==> config.mk <==
export PLATFORM = ihp-sg13g2
export DESIGN_NAME = id_exe_pipe_stage
export DESIGN_NICKNAME = d
export VERILOG_FILES = /design/src/rtl/id_exe_pipe_stage.sv
export SDC_FILE = /design/constraint.sdc
export NUM_CORES = 1
export LEC_CHECK = 0
export BUFFER_PORTS_ARGS = -buffer_cell sg13g2_buf_2
export CAP_MARGIN = 20
export CORE_AREA = 24 24 256 259
export DETAILED_ROUTE_END_ITERATION = 7
export DIE_AREA = 0 0 280 283
export PLACE_DENSITY = 0.84
export SYNTH_ARGS = -nofsm -noshare
export SYNTH_HDL_FRONTEND = slang
export SYNTH_SLANG_ARGS = --single-unit
==> constraint.sdc <==
create_clock -name clk -period 1.3 [get_ports clk]
set_input_delay 0.26 -clock clk [delete_from_list [all_inputs] [get_ports clk]]
set_output_delay 0.26 -clock clk [all_outputs]
set_load 0.01 [all_outputs]
==> src/rtl/id_exe_pipe_stage.sv <==
`default_nettype none
// ============================================================================
// Module      : id_exe_pipe_stage
// Description : ID/EXE pipeline register with a valid/ready handshake, a
//               one-entry skid buffer, flush, bubble gating and stall counter.
// Revision    : 1.0 - initial release
// ============================================================================

module id_exe_pipe_stage #(
    parameter int WORD_LEN     = 32,
    parameter int REG_ADDR_LEN = 5,
    parameter int EXE_CMD_LEN  = 4,
    parameter int CNT_W        = 16
) (
    input  logic                    clk,
    input  logic                    rst,
    input  logic                    flush,

    input  logic                    in_valid,
    output logic                    in_ready,
    input  logic                    mem_r_en_in,
    input  logic                    mem_w_en_in,
    input  logic                    wb_en_in,
    input  logic                    br_taken_in,
    input  logic [EXE_CMD_LEN-1:0]  exe_cmd_in,
    input  logic [REG_ADDR_LEN-1:0] dest_in,
    input  logic [REG_ADDR_LEN-1:0] src1_in,
    input  logic [REG_ADDR_LEN-1:0] src2_in,
    input  logic [WORD_LEN-1:0]     st_val_in,
    input  logic [WORD_LEN-1:0]     val1_in,
    input  logic [WORD_LEN-1:0]     val2_in,
    input  logic [WORD_LEN-1:0]     pc_in,

    output logic                    out_valid,
    input  logic                    out_ready,
    output logic                    mem_r_en,
    output logic                    mem_w_en,
    output logic                    wb_en,
    output logic                    br_taken,
    output logic [EXE_CMD_LEN-1:0]  exe_cmd,
    output logic [REG_ADDR_LEN-1:0] dest,
    output logic [REG_ADDR_LEN-1:0] src1,
    output logic [REG_ADDR_LEN-1:0] src2,
    output logic [WORD_LEN-1:0]     st_val,
    output logic [WORD_LEN-1:0]     val1,
    output logic [WORD_LEN-1:0]     val2,
    output logic [WORD_LEN-1:0]     pc,
    output logic [CNT_W-1:0]        stall_cnt
);

    typedef struct packed {
        logic                    mem_r_en;
        logic                    mem_w_en;
        logic                    wb_en;
        logic                    br_taken;
        logic [EXE_CMD_LEN-1:0]  exe_cmd;
        logic [REG_ADDR_LEN-1:0] dest;
        logic [REG_ADDR_LEN-1:0] src1;
        logic [REG_ADDR_LEN-1:0] src2;
        logic [WORD_LEN-1:0]     st_val;
        logic [WORD_LEN-1:0]     val1;
        logic [WORD_LEN-1:0]     val2;
        logic [WORD_LEN-1:0]     pc;
    } entry_t;

    // State bits are {skid valid, main valid}; 2'b10 cannot be reached.
    typedef enum logic [1:0] {
        ST_EMPTY = 2'b00,
        ST_ONE   = 2'b01,
        ST_FULL  = 2'b11
    } state_t;

    localparam logic [CNT_W-1:0] c_cnt_max = '1;

    state_t           state_q, state_d;
    entry_t           main_q, main_d;
    entry_t           skid_q, skid_d;
    entry_t           in_entry;
    logic             in_ready_q, in_ready_d;
    logic [CNT_W-1:0] stall_cnt_q, stall_cnt_d;
    logic             m_v;
    logic             in_fire;
    logic             out_fire;

    assign m_v      = state_q[0];
    assign in_fire  = in_valid & in_ready_q;
    assign out_fire = m_v & out_ready;

    always_comb begin
        in_entry          = '0;
        in_entry.mem_r_en = mem_r_en_in;
        in_entry.mem_w_en = mem_w_en_in;
        in_entry.wb_en    = wb_en_in;
        in_entry.br_taken = br_taken_in;
        in_entry.exe_cmd  = exe_cmd_in;
        in_entry.dest     = dest_in;
        in_entry.src1     = src1_in;
        in_entry.src2     = src2_in;
        in_entry.st_val   = st_val_in;
        in_entry.val1     = val1_in;
        in_entry.val2     = val2_in;
        in_entry.pc       = pc_in;
    end

    always_comb begin
        state_d = state_q;
        main_d  = main_q;
        skid_d  = skid_q;
        if (flush) begin
            state_d = ST_EMPTY;
        end else begin
            case (state_q)
                ST_EMPTY: begin
                    if (in_fire) begin
                        state_d = ST_ONE;
                        main_d  = in_entry;
                    end
                end
                ST_ONE: begin
                    if (in_fire && out_ready) begin
                        main_d = in_entry;
                    end else if (in_fire) begin
                        state_d = ST_FULL;
                        skid_d  = in_entry;
                    end else if (out_ready) begin
                        state_d = ST_EMPTY;
                    end
                end
                ST_FULL: begin
                    // in_ready is low here, so only the drain path exists.
                    if (out_ready) begin
                        state_d = ST_ONE;
                        main_d  = skid_q;
                    end
                end
                default: begin
                    state_d = ST_EMPTY;
                end
            endcase
        end
        in_ready_d = ~state_d[1];
    end

    always_comb begin
        stall_cnt_d = stall_cnt_q;
        if (m_v && !out_ready && (stall_cnt_q != c_cnt_max)) begin
            stall_cnt_d = stall_cnt_q + 1'b1;
        end
    end

    always_ff @(posedge clk) begin
        if (!rst) begin
            state_q     <= ST_EMPTY;
            main_q      <= '0;
            skid_q      <= '0;
            in_ready_q  <= 1'b1;
            stall_cnt_q <= '0;
        end else begin
            state_q     <= state_d;
            main_q      <= main_d;
            skid_q      <= skid_d;
            in_ready_q  <= in_ready_d;
            stall_cnt_q <= stall_cnt_d;
        end
    end

    assign in_ready  = in_ready_q;
    assign out_valid = m_v;
    // Control fields are forced low during bubbles; data fields are left as-is.
    assign mem_r_en  = main_q.mem_r_en & m_v;
    assign mem_w_en  = main_q.mem_w_en & m_v;
    assign wb_en     = main_q.wb_en    & m_v;
    assign br_taken  = main_q.br_taken & m_v;
    assign exe_cmd   = main_q.exe_cmd;
    assign dest      = main_q.dest;
    assign src1      = main_q.src1;
    assign src2      = main_q.src2;
    assign st_val    = main_q.st_val;
    assign val1      = main_q.val1;
    assign val2      = main_q.val2;
    assign pc        = main_q.pc;
    assign stall_cnt = stall_cnt_q;

endmodule

`default_nettype wire

==> results of run 1 <==
## what timing repair did
action	in CTS	in global routing
setup buffers	11	9
gates resized for setup	29	132
pin swaps	3	29
gates cloned	0	0
endpoints found under the setup margin	63	167
## final timing paths
| check | startpoint | endpoint | cells past startpoint |
|---|---|---|---|
| worst min register to register | pc[1] | pc[1] | 2 |
| worst max register to register | state_q[1] | pc[10] | 9 |
| worst max-delay path | state_q[1] | pc[10] | 9 |
| worst min-delay path | st_val_in[25] | skid_q[121] | 3 |
## per-layer routing
| metal | up-vias | global-route usage |
|---|---|---|
| Metal5 | - | 0 |
| Metal4 | 2 | 0.00273 |
| Metal3 | 343 | 0.153 |
| Metal2 | 6177 | 0.262 |
| Metal1 | 6911 | - |
## sequential cells by signal, indices dropped and copies added, names as in the netlist
| name | count |
|---|---|
| val2 | 32 |
| st_val | 32 |
| src1 | 5 |
| pc | 32 |
| val1 | 32 |
| exe_cmd | 4 |
| src2 | 5 |
| skid_q | 151 |
| main_q | 4 |
| stall_cnt | 16 |
| state_q | 2 |
| in_ready | 1 |
| dest | 5 |
## area by class of cell
cell class / count / share of cell area
multi-input cells: 1143 / 0.299
clock inverters: 1 / 0.000141
tie cells: 321 / 0.0602
inverters: 11 / 0.00155
flip-flops and latches: 321 / 0.406
repair buffers: 577 / 0.170
clock buffers: 58 / 0.0629
## synthesized netlist by cell type, drive strengths merged
cell    instances
a221oi          2
nand4           2
nor2           14
nor3            7
mux2          157
tiehi           1
a21oi         312
nand2         308
and4            1
inv            11
nand3           4
nor2b           2
dfrbpq        321
o21ai           5
buf           274
and2            9
nand2b        304
nor4            6
and3            1
a21o            1
nand3b          3
or2             2
or4             1
or3             2
## power breakdown
group | internal (mW) | switching, mW | total (mW)
logic | 0.801 | 0.760 | 1.56
registers | 13.7 | 0.0900 | 13.8
clock network | 5.95 | 3.01 | 8.97
total | 20.4 | 3.86 | 24.3
## critical path, delay by kind of cell, from the launching register on
kind | cells | cell delay [ns]
buffers and inverters | 5 | 0.52
AO/OA/AOI/OAI | 2 | 0.28
AND/OR/NAND/NOR | 2 | 0.22
flip-flops | 1 | 0.19
## cells in the final DEF (no fill, tap or decap), drive strengths merged
master,netlist,final
and2,9,9
and3,1,1
or4,1,1
a21oi,312,312
nand3,4,4
o21ai,5,5
nor2b,2,2
dfrbpq,321,321
inv,11,12
nor4,6,6
tiehi,1,321
or3,2,2
nor3,7,7
buf,274,635
nand3b,3,3
nand2b,304,304
mux2,157,157
nand4,2,2
nand2,308,308
nor2,14,14
a221oi,2,2
and4,1,1
a21o,1,1
or2,2,2
## per-stage QoR
stage / utilization / instance area (um2) / instances
floorplan: - / 32000 / 2070
global placement: 0.654 / 35000 / 2353
detailed placement: 0.654 / 35000 / 2355
CTS: 0.705 / 37700 / 2425
global route: 0.724 / 38700 / 2432
finish: 0.724 / 38700 / 2432
## kinds of logic (layout without fill, tap and decap cells)
kind of cell           Yosys count  in the layout
other                            1            321
multiplexers                   157            157
AND/OR/NAND/NOR                666            666
AO/OA/AOI/OAI                  320            320
buffers and inverters          285            647
flip-flops                     321            321
==> results.cfg, run 1 <==
[status]
status = finished, violations left
failed_checks = negative setup slack

[synth]
syn_inst = 1750
synth_xor_area_frac = 0
synth_area_leaders = dfrbpq_1, mux2_1, a21oi_1
synthSimpleGateAreaFrac = 0.186
netlist-cell-type-count = 28
synth_area_um2 = 29700
ys_warn_count = 1
synth-seq-area-share = 0.530
synth-seq-cells = 321
synth_comb_area_leader = simple AND/OR/NAND/NOR gates
synth_compound_area_frac = 0.0982
postSynthAreaPerCell_um2 = 17.0
synthMuxAreaShare = 0.0959
synth_top_area_frac = 0.530
yosysTopAreaCell = dfrbpq_1

[sta]
min_period_over_period = 1.03
slew_violations = 0
tightest_slew_ns = 0.286
slew_headroom = 0.886
rsz0062_at_grt = yes
fin_crit_ns = 1.34
finalWorstSetupSlack_ns = -0.0414
fin_setup_tns_ns = -0.292
whs_ns = 0.117
setup_viol = 32
drv_fanout = 0
max_freq_mhz = 745
clock_skew_ns = 0.00924
finalHoldViolCount = 0

[route]
route.metal4.wl_um = 2700
routed-via-count = 13433
drtIter0Drc = 786
drc_errors = 0
wl_metal3_um = 26900
wl_um = 65200
viasPerCell = 5.52
drt-pass1-iter-count = 5
wire_per_inst_um = 26.8
wirelength_metal2_um = 35600
highest_layer = Metal5
ant_nets = 0

[worst_setup_path]
critPathMaxStageDelay_ns = 0.22
arrival_ns = 1.54
critical_path_class = reg -> reg
endpoint_kind = flop
cp_max_fo = 7
crit_chain = nand3b_1 -> a221oi_1 -> buf_4 -> buf_16 -> buf_16 -> buf_1 -> buf_1 -> nand2b_1 -> a21oi_1
worstPathRequired_ns = 1.50
r2r_slack_ns = -0.04
cp-start-kind = flop
cp_slowest_cell = a221oi_1

[clock_network]
cts-root-buf = buf_8
htree_num_levels = 3
cts_buffers = 50
cts_buffer_depth = 3
clk_pin_slew_worst_paths_ns = 0.03
insertion_delay_ns = 0.32
cts_sinks = 321
cts_tree = built
hold_buffers = 0

[place]
gp_congestion = 0.549
pre_cts_ws_ns = -0.236
port_buffers = 324
hpwl_um = 50000

[floorplan]
core_area_um2 = 53500
die-area_um2 = 79200
std_cell_rows = 61
n_tap_cell = 0
initial_core_util = 0.556
io_pins = 325
die_width_um = 280
die_height_um = 283

[worst_hold_path]
worstHoldPathType = in -> reg

[grt]
antenna_found_initial = 0
grt_max_degree = 9
grt_pass1_wl_um = 96100
first_global_vias = 13721
grt_usage = 0.102
overflow = 0

[run]
drv_cap = 0

[cells_and_area]
syn2layout_area_growth_pct = 30.3
nNetsFinal = 2581
regArea_um2 = 15700
antenna_cells = 0
multiInputGateArea_um2 = 11600
drive_gt1_frac = 0.237
fill_cells = 2234

[power_and_ir_drop]
p_total_mw = 24.3
leakagePower_nw = 1240
cellPowerDensity_nw_per_um2 = 628
ir_worst_vdd_mv = 32.3
Power figures use the tool's default switching activity.
==> inputs of run 2 (changes only) <==
- CORE_AREA: 24 24 256 259 -> 24 24 254 257
- CTS_BUF_LIST: not set -> sg13g2_buf_8
- DIE_AREA: 0 0 280 283 -> 0 0 278 281
- PLACE_DENSITY: 0.84 -> 0.85
==> results.cfg, run 2 (synthesis gave the netlist of run 1 again) <==
[clock_network]
insertion_delay_ns = 0.29
cts-root-buf = buf_8
htree_num_levels = 3
cts_tree = built
cts_buffer_depth = 3
cts_sinks = 321
cts_buffers = 50
hold_buffers = 0
clk_pin_slew_worst_paths_ns = 0.03

[sta]
slew_headroom = 0.875
rsz0062_at_grt = yes
max_freq_mhz = 752
finalHoldViolCount = 0
tightest_slew_ns = 0.315
clock_skew_ns = 0.00892
slew_violations = 0
whs_ns = 0.146
setup_viol = 6
min_period_over_period = 1.02
drv_fanout = 0
finalWorstSetupSlack_ns = -0.0299
fin_crit_ns = 1.33

[cells_and_area]
syn2layout_area_growth_pct = 27.9
largest_reg_flops = 151
drive_gt1_frac = 0.257
fill_cells = 2194
layout_commonest_cell = buf_2
nNetsFinal = 2575
final_cell_mix = buf_2, tiehi, dfrbpq_1
design_area_um2 = 38000
antenna_cells = 0
largest_register = skid_q

[route]
wire_per_inst_um = 27.7
route.metal4.wl_um = 2930
wl_um = 67300
routed-via-count = 13517
wirelength_metal2_um = 37200
ant_nets = 0
drtIter0Drc = 658
drc_errors = 0
drt-pass1-iter-count = 5
wl_metal3_um = 27200
viasPerCell = 5.57

[grt]
antenna_found_initial = 0
overflow = 0
first_global_vias = 13470
grt_pass1_wl_um = 93700
grt_usage = 0.101
grt_max_degree = 9

[worst_setup_path]
cp-start-kind = flop
arrival_ns = 1.48
endpoint_kind = flop
cp_max_fo = 8
crit_top_cell = buf_16
critical_path_class = reg -> reg
worstPathRequired_ns = 1.45
crit_chain = nand3b_1 -> a221oi_1 -> buf_4 -> buf_16 -> buf_16 -> buf_16 -> nand2_1 -> a21oi_1
cp_slowest_cell = a221oi_1
critPathMaxStageDelay_ns = 0.22

[power_and_ir_drop]
ir_worst_vdd_mv = 37.0
leakagePower_nw = 1180
p_total_mw = 21.2
cellPowerDensity_nw_per_um2 = 558

[place]
port_buffers = 324
gp_congestion = 0.583
dpl_cell_area_um2 = 35000
hpwl_um = 50400

[floorplan]
std_cell_rows = 60
die_height_um = 281
die_width_um = 278
initial_core_util = 0.570
die-area_um2 = 78100
io_pins = 325
n_tap_cell = 0
core_area_um2 = 52100

[worst_hold_path]
worstHoldPathType = in -> reg

[status]
status = finished, violations left
failed_checks = negative setup slack

[run]
drv_cap = 0
[run 2: worst paths after layout]
path                     from     endpoint  slack [ns]  cells past startpoint
setup / recovery   state_q[1]     val2[11]       -0.03                      8
hold / removal    mem_r_en_in  skid_q[150]        0.15                      3
setup reg to reg   state_q[1]     val2[11]       -0.03                      8
hold reg to reg      val1[14]     val1[14]        0.30                      2
[run 2: critical path, delay by kind of cell, from the launching register on]
kind / cells / cell delay, ns
AND/OR/NAND/NOR: 2 / 0.19
AO/OA/AOI/OAI: 2 / 0.33
buffers and inverters: 4 / 0.47
flip-flops: 1 / 0.20
[run 2: layout make-up]
| class | count | area (um2) | share of cell area |
|---|---|---|---|
| tie cells | 321 | 2330 | 0.0613 |
| clock buffers | 57 | 1340 | 0.0354 |
| repair buffers | 571 | 6800 | 0.179 |
| clock inverters | 3 | 21.8 | 0.000573 |
| flip-flops and latches | 321 | 15700 | 0.414 |
| multi-input cells | 1143 | 11700 | 0.308 |
| inverters | 11 | 59.9 | 0.00158 |
[run 2: per-layer routing]
layer / GRT usage / vias to the layer above / part of all wire
Metal1: - / 6893 / -
Metal2: 0.255 / 6236 / 0.55
Metal3: 0.154 / 386 / 0.40
Metal4: 0.00341 / 2 / 0.043
Metal5: 0 / - / 0.00016
[run 2: repair_timing]
item / in CTS / in global routing
setup endpoints to repair: 210 / 213
pin swaps: 2 / 54
gates resized for setup: 10 / 185
setup buffers: 4 / 15
[run 2: per-stage QoR]
step | worst slack, ns | util | std cells | TNS [ns]
floorplan | 0.143 | - | 2070 | 0
global placement | -0.351 | 0.671 | 2345 | -51.30
detailed placement | -0.511 | 0.671 | 2348 | -54.08
CTS | -0.00553 | 0.699 | 2412 | -0.00553
global route | -0.118 | 0.728 | 2427 | -6.99
finish | -0.0299 | 0.728 | 2427 | -0.0761
[run 2: where the power goes]
part	total, mW	internal, mW	switching [mW]
Sequential	13.8	13.7	0.0921
Clock	5.81	3.24	2.57
Combinational	1.64	0.850	0.793
